`src/rtl/bc_buffer_mw.sv`:
```
// bc_buffer_mw: ring of beat banks between the VLSU load unit and lane0's slide unit.
// Serialises each bank into EW16/32/64 elements and replays it until invalidated.
module bc_buffer_mw #(
  parameter int unsigned NrLanes  = 4,
  parameter int unsigned NrBufs   = 2,
  parameter int unsigned BufDepth = 8,
  parameter int unsigned MaxBlen  = BufDepth * NrLanes * 4,
  localparam int unsigned BlenW   = $clog2(MaxBlen + 1)
) (
  input  logic                     clk_i,
  input  logic                     rst_ni,
  input  logic                     cfg_valid_i,
  input  logic [1:0]               cfg_ew_i,
  input  logic [BlenW-1:0]         cfg_blen_i,
  output logic                     cfg_ready_o,
  input  logic [NrLanes-1:0]       ldu_result_req_i,
  input  logic [NrLanes-1:0][63:0] ldu_result_wdata_i,
  output logic [NrLanes-1:0]       ldu_result_gnt_o,
  output logic [NrLanes-1:0]       ldu_result_final_gnt_o,
  output logic [63:0]              bc_data_o,
  output logic                     bc_data_valid_o,
  input  logic                     bc_data_ready_i,
  output logic                     bc_data_last_o,
  input  logic                     bc_data_invalidate_i
);

  localparam int unsigned LW = $clog2(NrLanes);
  localparam int unsigned PW = (NrBufs > 1) ? $clog2(NrBufs) : 1;
  localparam int unsigned CW = $clog2(BufDepth + 1);
  localparam int unsigned BW = (BufDepth > 1) ? $clog2(BufDepth) : 1;
  localparam int unsigned XW = BlenW + 2;

  typedef logic [NrLanes-1:0][63:0] beat_t;

  beat_t            mem_q [NrBufs][BufDepth];
  logic [1:0]       ew_q;
  logic [BlenW-1:0] blen_q;
  logic [PW-1:0]    wr_ptr_q, rd_ptr_q;
  logic [CW-1:0]    wcnt_q [NrBufs];
  logic [NrBufs-1:0] loaded_q;
  logic [BlenW-1:0] idx_q;
  logic             valid_q, last_q;
  logic [63:0]      data_q;

  logic [3:0]    lepb;
  logic [XW-1:0] epb_m1, bpb, avail_el, k, cfg_cap;
  logic          gnt, wr_done, byp, inv_ok, can_load, pop_en, is_last, busy;
  logic [BW-1:0] rd_beat;
  logic [LW-1:0] lane;
  logic [1:0]    sub;
  logic [5:0]    shamt;
  logic [63:0]   mask, lane_w, elem;
  beat_t         src;

  function automatic logic [PW-1:0] ptr_inc(input logic [PW-1:0] p);
    return (p == PW'(NrBufs - 1)) ? '0 : p + PW'(1);
  endfunction

  // log2 of elements per beat: NrLanes*64/EW
  assign lepb   = 4'(LW + 3) - {2'b00, ew_q};
  assign epb_m1 = (XW'(1) << lepb) - XW'(1);
  assign bpb    = (XW'(blen_q) + epb_m1) >> lepb;

  assign gnt     = (&ldu_result_req_i) && !loaded_q[wr_ptr_q]
                && (XW'(wcnt_q[wr_ptr_q]) < bpb);
  assign wr_done = gnt && (XW'(wcnt_q[wr_ptr_q]) + XW'(1) == bpb);
  assign inv_ok  = bc_data_invalidate_i && loaded_q[rd_ptr_q];

  assign ldu_result_gnt_o       = {NrLanes{gnt}};
  assign ldu_result_final_gnt_o = {NrLanes{gnt}};

  // Beat being granted into the read bank is forwarded straight to the output
  assign byp      = gnt && (wr_ptr_q == rd_ptr_q);
  assign avail_el = (XW'(wcnt_q[rd_ptr_q]) + (byp ? XW'(1) : XW'(0))) << lepb;
  assign can_load = XW'(idx_q) < avail_el;
  assign pop_en   = !valid_q || bc_data_ready_i;
  assign is_last  = (idx_q == blen_q - BlenW'(1));

  assign rd_beat = BW'(XW'(idx_q) >> lepb);
  assign k       = XW'(idx_q) & epb_m1;
  assign lane    = LW'(k);
  assign sub     = 2'(k >> LW);
  assign src     = (byp && rd_beat == BW'(wcnt_q[rd_ptr_q]))
                 ? ldu_result_wdata_i : mem_q[rd_ptr_q][rd_beat];

  always_comb begin
    shamt = '0;
    mask  = '1;
    unique case (1'b1)
      (ew_q == 2'b01): begin
        shamt = {sub, 4'b0000};
        mask  = 64'h0000_0000_0000_FFFF;
      end
      (ew_q == 2'b10): begin
        shamt = {sub[0], 5'b00000};
        mask  = 64'h0000_0000_FFFF_FFFF;
      end
      default: ;
    endcase
    lane_w = src[lane];
    elem   = (lane_w >> shamt) & mask;
  end

  always_comb begin
    busy = |loaded_q;
    for (int b = 0; b < NrBufs; b++) begin
      busy = busy || (wcnt_q[b] != '0);
    end
  end

  assign cfg_ready_o = !busy && !valid_q;

  always_ff @(posedge clk_i) begin
    if (gnt) begin
      mem_q[wr_ptr_q][BW'(wcnt_q[wr_ptr_q])] <= ldu_result_wdata_i;
    end
  end

  always_ff @(posedge clk_i or negedge rst_ni) begin
    if (!rst_ni) begin
      ew_q     <= 2'b10;
      blen_q   <= '0;
      wr_ptr_q <= '0;
      rd_ptr_q <= '0;
      loaded_q <= '0;
      for (int b = 0; b < NrBufs; b++) begin
        wcnt_q[b] <= '0;
      end
    end else begin
      if (cfg_valid_i && cfg_ready_o) begin
        ew_q   <= cfg_ew_i;
        blen_q <= cfg_blen_i;
      end
      for (int b = 0; b < NrBufs; b++) begin
        if (inv_ok && rd_ptr_q == PW'(b)) begin
          loaded_q[b] <= 1'b0;
          wcnt_q[b]   <= '0;
        end else if (gnt && wr_ptr_q == PW'(b)) begin
          wcnt_q[b] <= wcnt_q[b] + CW'(1);
          if (wr_done) loaded_q[b] <= 1'b1;
        end
      end
      if (wr_done) wr_ptr_q <= ptr_inc(wr_ptr_q);
      if (inv_ok)  rd_ptr_q <= ptr_inc(rd_ptr_q);
    end
  end

  always_ff @(posedge clk_i or negedge rst_ni) begin
    if (!rst_ni) begin
      idx_q   <= '0;
      valid_q <= 1'b0;
      last_q  <= 1'b0;
      data_q  <= '0;
    end else if (inv_ok) begin
      idx_q   <= '0;
      valid_q <= 1'b0;
      last_q  <= 1'b0;
    end else if (pop_en) begin
      if (can_load) begin
        valid_q <= 1'b1;
        data_q  <= elem;
        last_q  <= is_last;
        idx_q   <= is_last ? '0 : idx_q + BlenW'(1);
      end else begin
        valid_q <= 1'b0;
        last_q  <= 1'b0;
      end
    end
  end

  assign bc_data_o       = data_q;
  assign bc_data_valid_o = valid_q;
  assign bc_data_last_o  = last_q;

  assign cfg_cap = XW'(BufDepth) << (4'(LW + 3) - {2'b00, cfg_ew_i});

  a_cfg_legal: assert property (@(posedge clk_i) disable iff (!rst_ni)
    cfg_valid_i && cfg_ready_o |->
      cfg_ew_i != 2'b00 && cfg_blen_i != '0 && XW'(cfg_blen_i) <= cfg_cap);

  a_inv_loaded: assert property (@(posedge clk_i) disable iff (!rst_ni)
    bc_data_invalidate_i |-> loaded_q[rd_ptr_q]);

  a_wr_inv: assert property (@(posedge clk_i) disable iff (!rst_ni)
    !(gnt && inv_ok && wr_ptr_q == rd_ptr_q));

endmodule

```
`config.mk`:
```
export PLATFORM = ihp-sg13g2
export DESIGN_NAME = bc_buffer_mw
export DESIGN_NICKNAME = d
export VERILOG_FILES = /design/src/rtl/bc_buffer_mw.sv
export SDC_FILE = /design/constraint.sdc
export NUM_CORES = 2
export LEC_CHECK = 0
export ABC_CLOCK_PERIOD_IN_PS = 4800
export BUFFER_PORTS_ARGS = -buffer_cell sg13g2_buf_2
export CAP_MARGIN = 20
export CORE_ASPECT_RATIO = 1.4
export CORE_UTILIZATION = 40
export CTS_BUF_LIST = sg13g2_buf_4 sg13g2_buf_8
export DETAILED_ROUTE_END_ITERATION = 10
export MAX_ROUTING_LAYER = Metal4
export PLACE_DENSITY = 0.68
export SLEW_MARGIN = 20
export SYNTH_ARGS = -nofsm -noshare
export SYNTH_HDL_FRONTEND = slang
export SYNTH_SLANG_ARGS = --single-unit
```
`constraint.sdc`:
```
create_clock -name clk_i -period 4.8 [get_ports clk_i]
set_clock_uncertainty 0.2 [all_clocks]
set_input_delay 0.24 -clock clk_i [delete_from_list [all_inputs] [get_ports clk_i]]
set_output_delay 0.24 -clock clk_i [all_outputs]
set_load 0.1 [all_outputs]
```
==> results.json <==
{
  "fin_cells": 18832,
  "synth.distinct_cells": 38,
  "rows": 296,
  "timing.rr.start": "blen_q[1]",
  "wl_metal2_um": 424000,
  "initial_core_util": 0.401,
  "num-nets-final": 19000,
  "worstHoldPathCells": 2,
  "synth_warnings": 1,
  "wl_metal3_um": 387000,
  "syn-instance-count": 12413,
  "cp-end-kind": "flip-flop",
  "rr_endpoint": "mem_q[0][1012]",
  "drive_gt1_frac": 0.0806,
  "maxSlewViolCount": 0,
  "grt-ovfl-total": 0,
  "post-route-period-util": 0.915,
  "post-place-cells": 17406,
  "placed_area_sq_um": 393000,
  "critPathArrivalTime_ns": 4.72,
  "crit_fanout": 8,
  "n_tap_cell": 0,
  "cts.sinks": 4192,
  "cap_violations": 0,
  "dr_total_vias": 117471,
  "final_antenna_net_count": 0,
  "mostFrequentLayoutCells": "mux2_1, dfrbpq_1, tiehi",
  "wire_per_inst_um": 43.9,
  "critical_path_class": "reg2reg",
  "grt_pass1_vias": 128148,
  "h-tree-depth": 7,
  "die_area_sq_um": 965000,
  "core_sq_um": 895000,
  "hold_slack_ns": 0.0842,
  "syn_to_final_growth_pct": 17.3,
  "cts_root_buffer": "buf_8",
  "highest_layer": "Metal4",
  "ys_ff_latch": 4192,
  "metal4WireLength_um": 16600,
  "ff2ff_path_depth": 17,
  "holdPathEnd": "mem_q[1][569]",
  "grtUsageTotal": 0.148,
  "synth.cell_area_sq_um": 359000,
  "relSlewSlack": 0.519,
  "remaining_drc_errors": 0,
  "fin_area_sq_um": 421000,
  "p_switching_w": 0.0103,
  "swShare": 0.148,
  "pwr_density_cell_nw_per_um2": 165,
  "insertion_delay_ns": 0.66,
  "io_pins": 350,
  "grt_pass1_wl_um": 1160000,
  "fill_cells": 48047,
  "leakagePower_nw": 32300,
  "path_clk_slew_ns": 0.03,
  "combPwrFrac": 0.021,
  "drt_iter0_drc": 6154,
  "finalSetupViolations": 0,
  "seq_area_frac_synth": 0.573,
  "rsz0062_at_grt": "false",
  "grt_max_degree": 17,
  "cts_resized": 0,
  "p_seq_frac": 0.682,
  "status": "finished with violations",
  "hold_violations": 0,
  "routed_wl_um": 827000,
  "die_h_um": 1160,
  "startpoint_type": "flip-flop",
  "cts_tree": "done",
  "drtPass1Iterations": 5,
  "io_buffers": 349,
  "internal-power_w": 0.0592,
  "violations": "max-fanout violations",
  "syn-mean-instance-area_sq_um": 28.9,
  "hp-start": "mem_q[1][569]",
  "cts_made_buffers": 723,
  "drt-vias-per-instance": 6.24,
  "fmax_mhz": 228,
  "drv_fanout": 6,
  "clkPwrFrac": 0.297,
  "mostFrequentLayoutCell": "mux2_1",
  "holdCritPathClass": "reg2reg",
  "antenna_found_initial": 107,
  "fin_crit_ns": 4.39,
  "worstMarginPinSlew_ns": 1.21,
  "rrSetupSlack_ns": 0.41,
  "die_width_um": 835,
  "worstPathRequired_ns": 5.13,
  "ir_drop_mv": 10.2,
  "clockBufferDepth": 5,
  "gp_congestion": 0.689,
  "fin_tns_setup_ns": 0,
  "dp_hpwl_um": 621000
}
power by group through the flow:
stage / Sequential (W) / Clock [W] / Combinational (W)
after floorplan: 0.0479 / 0 / 0.000660
after global placement: 0.0479 / 0 / 0.000990
after detailed placement: 0.0479 / 0 / 0.000995
after CTS: 0.0474 / 0.0206 / 0.00137
after global routing: 0.0474 / 0.0219 / 0.00160
final: 0.0474 / 0.0206 / 0.00145
logic make-up after synthesis:
| logic type | share of synthesized area |
|---|---|
| AND/OR/NAND/NOR | 0.0149 |
| other | 0.0000202 |
| multiplexers | 0.357 |
| flip-flops | 0.573 |
| XOR/XNOR | 0.000809 |
| AO/OA/AOI/OAI | 0.0115 |
| buffers and inverters | 0.0434 |
metal layers:
metal / track usage / vias to the layer above
Metal5: - / -
Metal4: 0.00237 / 0
Metal1: - / 59412
Metal3: 0.183 / 1604
Metal2: 0.250 / 56455
layout make-up:
class | instances | area, sq um | area share
diodes | 88 | 479 | 0.00114
clock buffers | 738 | 17400 | 0.0414
repair buffers | 2988 | 30000 | 0.0712
inverters | 22 | 122 | 0.000289
multi-input cells | 6702 | 138000 | 0.327
clock inverters | 6 | 45.4 | 0.000108
flip-flops and latches | 4192 | 205000 | 0.488
tie cells | 4096 | 29700 | 0.0706
stage by stage:
stage	total power (W)	util	setup WS, ns
after global placement	0.0489	0.439	0.376
after detailed placement	0.0489	0.439	0.415
after floorplan	0.0486	-	1.93
after CTS	0.0694	0.469	0.378
after global routing	0.0709	0.470	0.0465
final	0.0695	0.470	0.407
registers in the layout, summed over array words and instances, names as in the netlist:
signal / count
bc_data_valid_o: 1
rd_ptr_q: 1
ew_q: 2
bc_data_o: 64
mem_q: 4096
wcnt_q: 8
bc_data_last_o: 1
wr_ptr_q: 1
idx_q: 8
loaded_q: 2
blen_q: 8
Yosys cell counts:
cell	n	area share
a21o_1	17	0.00060
a21oi_1	249	0.0063
a21oi_2	6	0.00024
a221oi_1	27	0.0011
a22oi_1	29	0.00088
and2_1	48	0.0012
and3_1	7	0.00025
and4_1	1	0.000040
and4_2	1	0.000046
buf_1	752	0.015
buf_16	6	0.00076
buf_2	406	0.010
buf_4	199	0.0081
buf_8	133	0.0087
dfrbpq_1	4192	0.57
inv_1	21	0.00032
inv_2	1	0.000020
mux2_1	4339	0.22
mux4_1	1292	0.14
nand2_1	110	0.0022
nand2b_1	24	0.00061
nand3_1	23	0.00058
nand3b_1	6	0.00021
nand4_1	10	0.00030
nor2_1	199	0.0040
nor2_2	3	0.000091
nor2b_1	122	0.0031
nor3_1	41	0.0010
nor3_2	3	0.00014
nor4_1	7	0.00021
nor4_2	3	0.00018
o21ai_1	95	0.0024
or2_1	9	0.00023
or3_1	8	0.00028
or4_1	3	0.00012
tiehi	1	0.000020
xnor2_1	13	0.00053
xor2_1	7	0.00028
critical path, stage by stage (launching register included):
cell	delay (ns)
dfrbpq_1	0.21
buf_1	0.15
nor4_2	0.31
buf_1	0.21
nor3_1	0.08
nor2_1	0.09
a22oi_1	0.14
o21ai_1	0.16
o21ai_1	0.17
a21o_1	0.15
a221oi_1	0.45
nor2b_1	0.25
nand2b_1	0.18
nor3_2	0.51
buf_4	0.32
buf_2	0.22
buf_2	0.24
mux2_1	0.21
how the worst max path moves through the flow:
stage          slack (ns)  depth (start not counted)             end       startpoint
3_3_place_gp         0.38                         17  mem_q[0][1009]          ew_q[0]
4_1_cts              0.38                         16  mem_q[0][1000]        blen_q[1]
6_report             0.41                         17  mem_q[0][1012]        blen_q[1]
2_1_floorplan        1.93                          6         ew_q[0]  bc_data_valid_o
3_5_place_dp         0.42                         17  mem_q[0][1012]        blen_q[1]
5_1_grt              0.05                         17  mem_q[0][1009]        blen_q[0]
what timing repair did:
item / in CTS / in global routing
setup buffers: 0 / 0
hold endpoints to repair: 4204 / 133
hold buffers: 562 / 32
Note: power is estimated with default switching activity, not from simulation.
